$ cat src/rtl/appmul_seq_ctrl.sv
// ----------------------------------------------------------------------------
// | appmul_seq_ctrl: row-serial approximate multiplier with exact recovery   |
// | Revision: 1.0                                                            |
// ----------------------------------------------------------------------------
`default_nettype none

module appmul_seq_ctrl #(
  parameter int W = 8
) (
  input  logic           clk,
  input  logic           rst_n,
  input  logic           in_valid,
  output logic           in_ready,
  input  logic [W-1:0]   in_a,
  input  logic [W-1:0]   in_b,
  input  logic           in_rec,
  input  logic           flush,
  output logic           out_valid,
  input  logic           out_ready,
  output logic [2*W-1:0] out_p,
  output logic           out_err_nz,
  output logic           out_exact,
  output logic           busy
);

  localparam int KW = (W > 1) ? $clog2(W) : 1;
  localparam int P  = 2 * W;
  localparam logic [KW-1:0] C_K_LAST = KW'(W - 1);

  typedef enum logic [1:0] {
    S_IDLE    = 2'd0,
    S_COMPUTE = 2'd1,
    S_RECOVER = 2'd2,
    S_DONE    = 2'd3
  } state_t;

  state_t        r_state;
  state_t        w_state_nxt;
  logic [W-1:0]  r_a;
  logic [W-1:0]  r_b;
  logic          r_rec;
  logic [KW-1:0] r_k;
  logic [P-1:0]  r_acc;
  logic [P-1:0]  r_err;

  logic [P-1:0]  w_pp;
  logic [P-1:0]  w_x;
  logic [P-1:0]  w_y;
  logic          w_last;
  logic          w_accept;

  // Current partial-product row and the carry-free approximate add terms
  assign w_pp   = r_b[r_k] ? ({{W{1'b0}}, r_a} << r_k) : '0;
  assign w_x    = r_acc ^ w_pp;
  assign w_y    = (r_acc & w_pp) << 1;
  assign w_last = (r_k == C_K_LAST);

  always_ff @(posedge clk) begin
    if (!rst_n || flush) begin
      r_state <= S_IDLE;
    end else begin
      r_state <= w_state_nxt;
    end
  end

  always_comb begin
    w_state_nxt = r_state;
    in_ready    = 1'b0;
    out_valid   = 1'b0;
    busy        = 1'b1;
    w_accept    = 1'b0;
    case (r_state)
      S_IDLE: begin
        in_ready = 1'b1;
        busy     = 1'b0;
        if (in_valid) begin
          w_accept    = 1'b1;
          w_state_nxt = S_COMPUTE;
        end
      end
      S_COMPUTE: begin
        if (w_last) begin
          w_state_nxt = r_rec ? S_RECOVER : S_DONE;
        end
      end
      S_RECOVER: begin
        w_state_nxt = S_DONE;
      end
      S_DONE: begin
        out_valid = 1'b1;
        if (out_ready) begin
          w_state_nxt = S_IDLE;
        end
      end
      default: begin
        w_state_nxt = S_IDLE;
      end
    endcase
  end

  always_ff @(posedge clk) begin
    if (!rst_n || flush) begin
      r_a   <= '0;
      r_b   <= '0;
      r_rec <= 1'b0;
      r_k   <= '0;
      r_acc <= '0;
      r_err <= '0;
    end else begin
      case (r_state)
        S_IDLE: begin
          if (w_accept) begin
            r_a   <= in_a;
            r_b   <= in_b;
            r_rec <= in_rec;
            r_k   <= '0;
            r_acc <= '0;
            r_err <= '0;
          end
        end
        S_COMPUTE: begin
          r_acc <= w_x | w_y;
          r_err <= r_err + (w_x & w_y);
          r_k   <= w_last ? '0 : r_k + 1'b1;
        end
        S_RECOVER: begin
          // Folding the dropped carries back in yields the exact product
          r_acc <= r_acc + r_err;
        end
        default: begin
        end
      endcase
    end
  end

  assign out_p      = r_acc;
  assign out_err_nz = |r_err;
  assign out_exact  = r_rec;

endmodule

`default_nettype wire

$ cat config.mk
export PLATFORM = ihp-sg13g2
export DESIGN_NAME = appmul_seq_ctrl
export DESIGN_NICKNAME = d
export VERILOG_FILES = /design/src/rtl/appmul_seq_ctrl.sv
export SDC_FILE = /design/constraint.sdc
export NUM_CORES = 1
export LEC_CHECK = 0
export BUFFER_PORTS_ARGS = -buffer_cell sg13g2_buf_2
export CAP_MARGIN = 20
export CORE_ASPECT_RATIO = 1.2
export CORE_UTILIZATION = 35
export DETAILED_ROUTE_END_ITERATION = 12
export PLACE_DENSITY = 0.56
export SLEW_MARGIN = 20
export SYNTH_ARGS = -nofsm -noshare
export SYNTH_HDL_FRONTEND = slang
export SYNTH_SLANG_ARGS = --single-unit
$ cat constraint.sdc
create_clock -name clk -period 2.3 [get_ports clk]
set_input_delay 0.46 -clock clk [delete_from_list [all_inputs] [get_ports clk]]
set_output_delay 0.46 -clock clk [all_outputs]
set_load 0.02 [all_outputs]
==> metrics.md, run 1 <==
| Metric | Value |
|---|---|
| Leading cell types in the layout, fill and taps excluded | buf_1, nand2_1, nor2_1 |
| Synth Flop Type | dfrbpq_1 |
| CTS Buf Count | 9 |
| CTS tree | built |
| Layout cell share with drive strength beyond 1 | 11.61% |
| Vias in the first global route | 5,363 |
| Minimum clock period | 2.461 ns |
| Antenna Cells | 0 |
| Post-route ant nets | 0 |
| # rows | 45 |
| Synth Instances | 674 |
| Outcome | complete, but fails checks |
| Worst Reg2Reg Path Length in Cells | 18 |
| I/O Buffers | 42 |
| Area growth, synth to finish | 26.01% |
| Synth Register Bits | 53 |
| Flop-to-flop setup slack | -0.16 ns |
| DR pass1 iterations | 4 |
| Post-Layout Cell Count | 930 |
| Worst Hold Path EP | r_b[4]$_SDFFE_PP0P_ |
| Min-Delay Startpoint | r_b[4]$_SDFFE_PP0P_ |
| Critical path peak fanout | 5 |
| # hold bufs at CTS | 0 |
| Routed vias | 5,459 |
| Hold Crit Class | reg2reg |
| Initial core utilization | 35.53% |
| Max-cap viol count | 0 |
| CTS Buffer Depth | 2 |
| Placer congestion estimate | 0.5243 |
| Max Fclk | 0.4063 GHz |
| Failing checks | negative setup slack |
| CTS Sinks | 53 |
| CP arrival | 2.50 ns |
| Syn Area/Cell | 12.78 um2 |
| Setup TNS | -0.8861 ns |
| Crit. End Element | flop |
| RR Endpoint | r_err[13]$_SDFFE_PP0P_ |
| RR Startpoint | r_k[1]$_SDFFE_PP0P_ |
| Initial antenna violation count | 0 |
| Die height | 206.9 um |
| Unrepaired setup endpoints after global routing | yes |
| Clk Latency, worst-skew pair | 0.18 ns |
| Grt total ovfl | 0 |
| Global-route wire length before repair | 33,680 um |
| Tap cells | 0 |
| Worst vdd ir | 3.017 mV |
| Worst slew pin tran | 0.5197 ns |
| H-tree levels | 3 |
| Fin worst setup slack | -0.1612 ns |
| Final hold violation count | 0 |
| Crit start category | flop |
| Max-fanout violation count | 0 |
| Pwr dens | 178.9 nW/um2 |
| Synth warnings | 1 |
| Final setup fails | 9 |
| Die X | 178.2 um |
| Final-stage net count | 951 |
| Slew HR | 79.27% |
| Clock skew | 0.004278 ns |
| Synth Cell Area | 8615 um2 |
| Worst Path Required | 2.34 ns |
| Largest net degree at the start of global routing | 9 |
| Yosys cell types | 38 |
| Setup CP Type | reg2reg |
| Lkg Pwr | 864.7 nW |
| Cells on Worst Hold Path | 2 |
| Setup crit start | r_k[1]$_SDFFE_PP0P_ |
| CTS root buffer | buf_8 |
| Post-synthesis sequential area ratio | 30.14% |
| Wirelength per Cell | 22.94 um |
| Clk slew on worst S/H paths | 0.03 ns |
| IO Pins | 43 |
| Die area | 36,870 um2 |
| WL final | 21,330 um |
| Remaining DRCs | 0 |
| Core Area | 24,250 um2 |
| Iteration-0 DRC count of the detailed router | 429 |
| Final period util | 107.0% |
| Vias per cell | 5.870 |
| Commonest non-fill, non-tap cell in the layout | buf_1 |
| Cells after DPL | 873 |
| Total global-route track usage | 7.913% |
| DPL Wire Length | 16,620 um |
| Slew Viols, Final | 0 |
## where the power goes
group | internal (mW) | total [mW] | switching [mW]
combinational | 0.0555 | 0.146 | 0.0899
sequential | 1.26 | 1.27 | 0.00751
clock | 0.292 | 0.529 | 0.236
## worst max-delay path by stage
| stage | end | slack [ns] |
|---|---|---|
| after global routing | r_err[9]$_SDFFE_PP0P_ | -0.32 |
| after global placement | r_err[13]$_SDFFE_PP0P_ | -0.17 |
| final | r_err[13]$_SDFFE_PP0P_ | -0.16 |
| after CTS | r_err[13]$_SDFFE_PP0P_ | -0.07 |
| after detailed placement | r_err[13]$_SDFFE_PP0P_ | -0.19 |
| after floorplan | r_err[13]$_SDFFE_PP0P_ | 0.01 |
## routing by layer
layer   GRT usage, %  wire (um)  vias up  part of all wire [%]
Metal2         20.95      11700     2439                    55
Metal5             0          0        -                     0
Metal3         11.46       8590      187                    40
Metal1             -          -     2833                     -
Metal4        0.2435       1045        0                   4.9
## cells in the mapped netlist, types with 2 or more instances
master	number	area share [%]
a21o_1	6	0.88
a21oi_1	63	6.6
a221oi_1	17	2.9
a22oi_1	25	3.1
and2_1	15	1.6
and3_1	7	1.0
buf_1	48	4.0
buf_2	6	0.63
buf_4	2	0.34
buf_8	2	0.55
dfrbpq_1	53	30
inv_1	26	1.6
mux2_1	14	2.9
mux4_1	6	2.7
nand2_1	95	8.0
nand2b_1	9	0.95
nand3_1	22	2.3
nand3b_1	3	0.44
nand4_1	7	0.88
nor2_1	83	7.0
nor2_2	3	0.38
nor2b_1	10	1.1
nor3_1	21	2.2
nor4_1	9	1.1
nor4_2	2	0.51
o21ai_1	59	6.2
or2_1	10	1.1
or3_1	3	0.44
or4_1	2	0.34
xnor2_1	30	5.1
xor2_1	9	1.5
## metrics by stage
step           setup slack, ns  cell area [um2]  hold slack, ns  utilization [%]  power (mW)
6_report               -0.1612            10860          0.3181            44.77       1.942
3_3_place_gp           -0.1681            10100          0.3079            41.63       1.416
3_5_place_dp           -0.1934            10100          0.3147            41.63       1.419
5_1_grt                -0.3216            10860          0.3411            44.77       2.017
4_1_cts               -0.06540            10720          0.3234            44.22       1.961
2_1_floorplan          0.01299             8992          0.2772                -       1.364
## cell type report
type	instances	area (um2)
timing repair buffer	251	2041
clock inverter	3	16.33
sequential	53	2600
fill	1602	13390
multi-input combinational	535	5460
clock buffer	9	212.3
inverter	26	141.5
tie	53	384.7
## critical path: stages (launching register included)
cell      delay (ns)
dfrbpq_2        0.23
mux2_1          0.20
a22oi_1         0.13
buf_8           0.11
buf_4           0.08
o21ai_1         0.06
buf_2           0.09
xnor2_1         0.12
and2_1          0.10
a221oi_1        0.19
buf_1           0.15
nor3_2          0.05
a221oi_1        0.15
buf_1           0.12
o21ai_1         0.08
a21o_1          0.13
mux2_1          0.12
nand2b_1        0.09
a221oi_1        0.12
## state kept, by name, indices dropped and copies added, names as in the netlist
signal / cells
out_exact: 1
out_p: 16
r_a: 8
r_b: 8
r_err: 15
r_k: 3
r_state: 2
## cells by family after synthesis
| kind of cell | share of synthesized area [%] |
|---|---|
| and+or+nand+nor | 29.78 |
| AOI/OAI and AO/OA | 20.08 |
| buffers and inverters | 7.730 |
| DFF | 30.14 |
| xor gates and xnor gates | 6.572 |
| muxes | 5.603 |
| other | 0.08426 |
## repair_timing
item	CTS	global route
gates resized for setup	16	18
pin swaps	23	33
setup buffers	38	11
setup endpoints to repair	10	13
No activity file was read; power rests on OpenSTA's default activity.
==> run 2, diff against run 1 <==
--- a/config.mk
+++ b/config.mk
@@ -7,10 +7,12 @@
 export LEC_CHECK = 0
 export BUFFER_PORTS_ARGS = -buffer_cell sg13g2_buf_2
 export CAP_MARGIN = 20
+export CELL_PAD_IN_SITES_DETAIL_PLACEMENT = 2
+export CELL_PAD_IN_SITES_GLOBAL_PLACEMENT = 2
 export CORE_ASPECT_RATIO = 1.2
 export CORE_UTILIZATION = 35
 export DETAILED_ROUTE_END_ITERATION = 12
-export PLACE_DENSITY = 0.56
+export PLACE_DENSITY = 0.82
 export SLEW_MARGIN = 20
 export SYNTH_ARGS = -nofsm -noshare
 export SYNTH_HDL_FRONTEND = slang
==> metrics.md, run 2 (same netlist as run 1, synthesis figures left out) <==
| Metric | Value |
|---|---|
| Final hold violation count | 0 |
| Final period util | 127.5% |
| WL final | 36,490 um |
| Final core utilization | 46.99% |
| CP delay by family, top | compound AO/OA/AOI/OAI gates |
| Clk slew on worst S/H paths | 0.04 ns |
| Antenna Cells | 0 |
| Crit. End Element | flop |
| Grt total ovfl | 0 |
| CP arrival | 2.96 ns |
| Clk Latency, worst-skew pair | 0.19 ns |
| Iteration-0 DRC count of the detailed router | 655 |
| Global-route wire length before repair | 46,550 um |
| Total global-route track usage | 11.20% |
| Placement Setup Slack | -0.3301 ns |
| Sequential cell area | 2607 um2 |
| Final cell area excluding filler cells | 11,390 um2 |
| Remaining DRCs | 0 |
| Crit path top cell by count | a221oi_1 |
| Vias in the first global route | 6,216 |
| CTS root buffer | buf_8 |
| Crit start category | flop |
| Critical path peak fanout | 6 |
| # rows | 45 |
| Initial core utilization | 35.53% |
| Routed vias | 6,707 |
| CTS Buf Count | 9 |
| Buf/Inv on CP | 5 |
| Hold Crit Class | reg2reg |
| Die X | 178.2 um |
| Max-cap viol count | 0 |
| Placer congestion estimate | 0.5157 |
| Fin worst setup slack | -0.6334 ns |
| Slew HR | 81.92% |
| Placed cell area | 10,040 um2 |
| DR pass1 iterations | 5 |
| H-tree levels | 3 |
| Minimum clock period | 2.933 ns |
| Largest net degree at the start of global routing | 9 |
| IO Pins | 43 |
| Commonest non-fill, non-tap cell in the layout | buf_1 |
| Setup TNS | -5.262 ns |
| CTS Buffer Depth | 2 |
| Layout cell share with drive strength beyond 1 | 13.83% |
| Worst Path Required | 2.33 ns |
| Fill count | 1,710 |
| Final-stage net count | 990 |
| Worst vdd ir | 3.503 mV |
| Max Fclk | 0.3409 GHz |
| Largest register FFs | 16 |
| CP cell instances | buf_1, buf_4, mux4_1, and2_1, nand2_1, o21ai_1, buf_2, xnor2_1, a221oi_1, buf_2, nor3_2, a221oi_1, buf_1, o21ai_1, a21o_1, mux2_1, nand2b_1, a221oi_1 |
| Tap cells | 0 |
| CTS tree | built |
| Area growth, synth to finish | 32.27% |
| Die height | 206.9 um |
| Worst slew pin tran | 0.4534 ns |
| Slowest cell on crit path | mux4_1 |
| Clock skew | 0.007344 ns |
| Failing checks | negative setup slack |
| Vias per cell | 6.922 |
| Pwr dens | 176.7 nW/um2 |
| Final hold slack | 0.3412 ns |
| Wirelength per Cell | 37.66 um |
| Slew Viols, Final | 0 |
| Unrepaired setup endpoints after global routing | yes |
| CTS Sinks | 53 |
| Setup CP Type | reg2reg |
| Max-fanout violation count | 0 |
| Lkg Pwr | 829.2 nW |
| Outcome | complete, but fails checks |
| Core Area | 24,250 um2 |
| Footprint of the multi-input gates | 5561 um2 |
| Initial antenna violation count | 0 |
| Leading cell types in the layout, fill and taps excluded | buf_1, nand2_1, nor2_1 |
| Die area | 36,870 um2 |
| Post-route ant nets | 0 |
| Final setup fails | 14 |
| CP peak stage delay | 0.34 ns |
| I/O Buffers | 42 |
| DPL Wire Length | 20,800 um |
-- run 2: changes by cell type in the layout (fill, tap and decap cells not counted), moves of 2 or more --
cell	before	now
a21oi_2	5	11
buf_1	184	217
buf_8	15	19
nor2_2	8	13
nor4_2	4	8
buf_16	0	2
a21oi_1	59	53
nor2_1	78	73
dfrbpq_1	51	47
dfrbpq_2	2	6
nor4_1	7	3
-- run 2: metal layers --
| metal | vias to the layer above | GRT usage [%] | routed length [um] |
|---|---|---|---|
| Metal2 | 3346 | 31.09 | 19710 |
| Metal1 | 2923 | - | - |
| Metal3 | 430 | 13.90 | 12680 |
| Metal5 | - | 0 | 53 |
| Metal4 | 8 | 1.899 | 4051 |
-- run 2: cell type report --
type | instances | area share [%]
multi-input combinational | 535 | 48.81
sequential | 53 | 22.88
timing repair buffer | 290 | 21.69
tie | 53 | 3.376
clock buffer | 9 | 1.863
inverter | 26 | 1.242
clock inverter | 3 | 0.1433
-- run 2: worst paths after layout --
path | slack, ns | startpoint | end | cells past startpoint
setup / recovery | -0.63 | r_k[0]$_SDFFE_PP0P_ | r_err[13]$_SDFFE_PP0P_ | 18
hold / removal | 0.34 | r_b[3]$_SDFFE_PP0P_ | r_b[3]$_SDFFE_PP0P_ | 2
setup reg to reg | -0.63 | r_k[0]$_SDFFE_PP0P_ | r_err[13]$_SDFFE_PP0P_ | 18
hold reg to reg | 0.34 | r_b[3]$_SDFFE_PP0P_ | r_b[3]$_SDFFE_PP0P_ | 2
-- run 2: timing repair --
| item | in CTS | in global routing |
|---|---|---|
| setup endpoints to repair | 11 | 16 |
| hold buffers | 0 | 0 |
| setup buffers | 50 | 59 |
| gates resized for setup | 31 | 33 |
| pin swaps | 44 | 48 |
-- run 2: power breakdown --
| part | total [mW] | internal, mW | switching [mW] |
|---|---|---|---|
| combinational | 0.170 | 0.0560 | 0.114 |
| clock | 0.575 | 0.293 | 0.281 |
| sequential | 1.27 | 1.26 | 0.00990 |
-- run 2: tightest hold or removal path, cell delays in order, from the launching register on --
cell	delay, ns
dfrbpq_1	0.20
nand2_1	0.05
a21oi_1	0.06
-- run 2: metrics by stage --
step	cells	total power, mW
3_3_place_gp	858	1.416
4_1_cts	919	1.977
6_report	969	2.014
2_1_floorplan	726	1.364
3_5_place_dp	858	1.424
5_1_grt	969	2.064
==> run 3, diff against run 2 <==
--- a/config.mk
+++ b/config.mk
@@ -12,7 +12,7 @@
 export CORE_ASPECT_RATIO = 1.2
 export CORE_UTILIZATION = 35
 export DETAILED_ROUTE_END_ITERATION = 12
-export PLACE_DENSITY = 0.82
+export PLACE_DENSITY = 0.79
 export SLEW_MARGIN = 20
 export SYNTH_ARGS = -nofsm -noshare
 export SYNTH_HDL_FRONTEND = slang
==> constraint.sdc (replaced) <==
create_clock -name clk -period 3 [get_ports clk]
set_input_delay 0.6 -clock clk [delete_from_list [all_inputs] [get_ports clk]]
set_output_delay 0.6 -clock clk [all_outputs]
set_load 0.02 [all_outputs]
==> metrics.md, run 3 (same netlist as run 1, synthesis figures left out) <==
| Metric | Value |
|---|---|
| # rows | 45 |
| DPL Wire Length | 18,810 um |
| Clock skew | 0.003965 ns |
| DR pass1 iterations | 4 |
| Initial antenna violation count | 0 |
| Tap cells | 0 |
| Lkg Pwr | 924.6 nW |
| Commonest non-fill, non-tap cell in the layout | nand2_1 |
| Routed vias | 4,947 |
| IO Pins | 43 |
| H-tree levels | 3 |
| Worst slew pin tran | 0.4890 ns |
| # hold bufs at CTS | 0 |
| Remaining DRCs | 0 |
| Max Fclk | 0.3627 GHz |
| Post-route ant nets | 0 |
| Pwr dens | 156.6 nW/um2 |
| Crit. End Element | flop |
| WL final | 23,010 um |
| Placed cell area | 9212 um2 |
| Vias per cell | 6.359 |
| Iteration-0 DRC count of the detailed router | 299 |
| Slowest cell on crit path | dfrbpq_1 |
| Largest net degree at the start of global routing | 9 |
| Fill count | 1,742 |
| Die X | 178.2 um |
| Grt total ovfl | 0 |
| Die area | 36,870 um2 |
| Core Area | 24,250 um2 |
| Final cell area excluding filler cells | 9497 um2 |
| Total global-route track usage | 8.534% |
| Wirelength per Cell | 29.58 um |
| Initial core utilization | 35.53% |
| CP arrival | 2.82 ns |
| Minimum clock period | 2.757 ns |
| Clk Latency, worst-skew pair | 0.18 ns |
| Outcome | completed |
| Unrepaired setup endpoints after global routing | no |
| Final setup fails | 0 |
| Post-Layout Cell Count | 778 |
| Antenna Cells | 0 |
| Placer congestion estimate | 0.5335 |
| Clk slew on worst S/H paths | 0.03 ns |
| Die height | 206.9 um |
| Final hold violation count | 0 |
| Final core utilization | 39.16% |
| Slew Viols, Final | 0 |
| Worst vdd ir | 2.944 mV |
| Setup TNS | 0 ns |
| Hold Crit Class | reg2reg |
| Vias in the first global route | 5,146 |
| Max-cap viol count | 0 |
| Worst Path Required | 3.06 ns |
| Slew HR | 80.50% |
| Buf/Inv on CP | 2 |
| Cells after DPL | 759 |
| Critical path peak fanout | 8 |
| Max-fanout violation count | 0 |
| CTS Buffer Depth | 2 |
| CP peak stage delay | 0.22 ns |
| Setup CP Type | reg2reg |
| Crit start category | flop |
| CTS Buf Count | 9 |
| Leading cell types in the layout, fill and taps excluded | nand2_1, nor2_1, a21oi_1 |
| CP cell instances | buf_2, buf_1, mux2_1, nand3_1, nor3_1, a221oi_1, nor3_1, o21ai_1, o21ai_1, a221oi_1, nor2_2, nor2_1, nor4_2, nor4_1, or4_1 |
| CTS Sinks | 53 |
| Largest register FFs | 16 |
| I/O Buffers | 42 |
| Final hold slack | 0.3050 ns |
| CTS tree | built |
| CP delay by family, top | simple AND/OR/NAND/NOR gates |
| Final period util | 91.91% |
| Final-stage net count | 799 |
| Layout cell share with drive strength beyond 1 | 8.226% |
| Global-route wire length before repair | 36,210 um |
| Area growth, synth to finish | 10.24% |
| CTS root buffer | buf_8 |
[run 3: cell types whose count changed in the layout (fill, tap and decap cells not counted), sizes merged]
cell	change
buf	-191
[run 3: what timing repair did]
item,CTS,global route
gates resized for setup,0,1
endpoints found under the setup margin,0,5
setup buffers,0,7
[run 3: cell type report]
cell class                      count  area (um2)  share of cell area (%)
Sequential cell                    53        2596                   27.34
Timing Repair Buffer               99       800.2                   8.426
Tie cell                           53       384.7                   4.050
Clock inverter                      3       16.33                  0.1720
Inverter                           26       141.5                   1.490
Clock buffer                        9       212.3                   2.235
Multi-Input combinational cell    535        5345                   56.29
[run 3: stage by stage]
step | power, mW | worst slack, ns
floorplan | 1.046 | 0.7130
global placement | 1.078 | 0.2766
detailed placement | 1.083 | 0.1400
CTS | 1.502 | 0.1106
global route | 1.541 | 0.01812
finish | 1.487 | 0.2426
[run 3: power by group]
group	internal, mW	switching (mW)
Combinational	0.0341	0.0681
Clock	0.224	0.188
Sequential	0.965	0.00680
Total	1.22	0.263
[run 3: worst reg2reg max path: cells and delay by family (launching register included)]
| family | cells | stage delay [ns] |
|---|---|---|
| and+or+nand+nor | 8 | 1.26 |
| AOI/OAI and AO/OA | 4 | 0.70 |
| buffers and inverters | 2 | 0.31 |
| DFF | 1 | 0.22 |
| muxes | 1 | 0.15 |
[run 3: per-layer routing]
metal / wire [um] / global-route usage (%) / vias to the layer above
Metal5: 0 / 0 / -
Metal4: 892 / 0.2800 / 0
Metal3: 8915 / 11.63 / 96
Metal2: 13210 / 23.52 / 2321
Metal1: - / - / 2530
[run 3: path summary, 6_finish.rpt]
| path | from | end | slack, ns | depth (start not counted) |
|---|---|---|---|---|
| max | r_k[0]$_SDFFE_PP0P_ | r_err[15]$_SDFFE_PP0P_ | 0.24 | 15 |
| min | r_b[7]$_SDFFE_PP0P_ | r_b[7]$_SDFFE_PP0P_ | 0.30 | 2 |
| max reg2reg | r_k[0]$_SDFFE_PP0P_ | r_err[15]$_SDFFE_PP0P_ | 0.24 | 15 |
| min reg2reg | r_b[7]$_SDFFE_PP0P_ | r_b[7]$_SDFFE_PP0P_ | 0.30 | 2 |
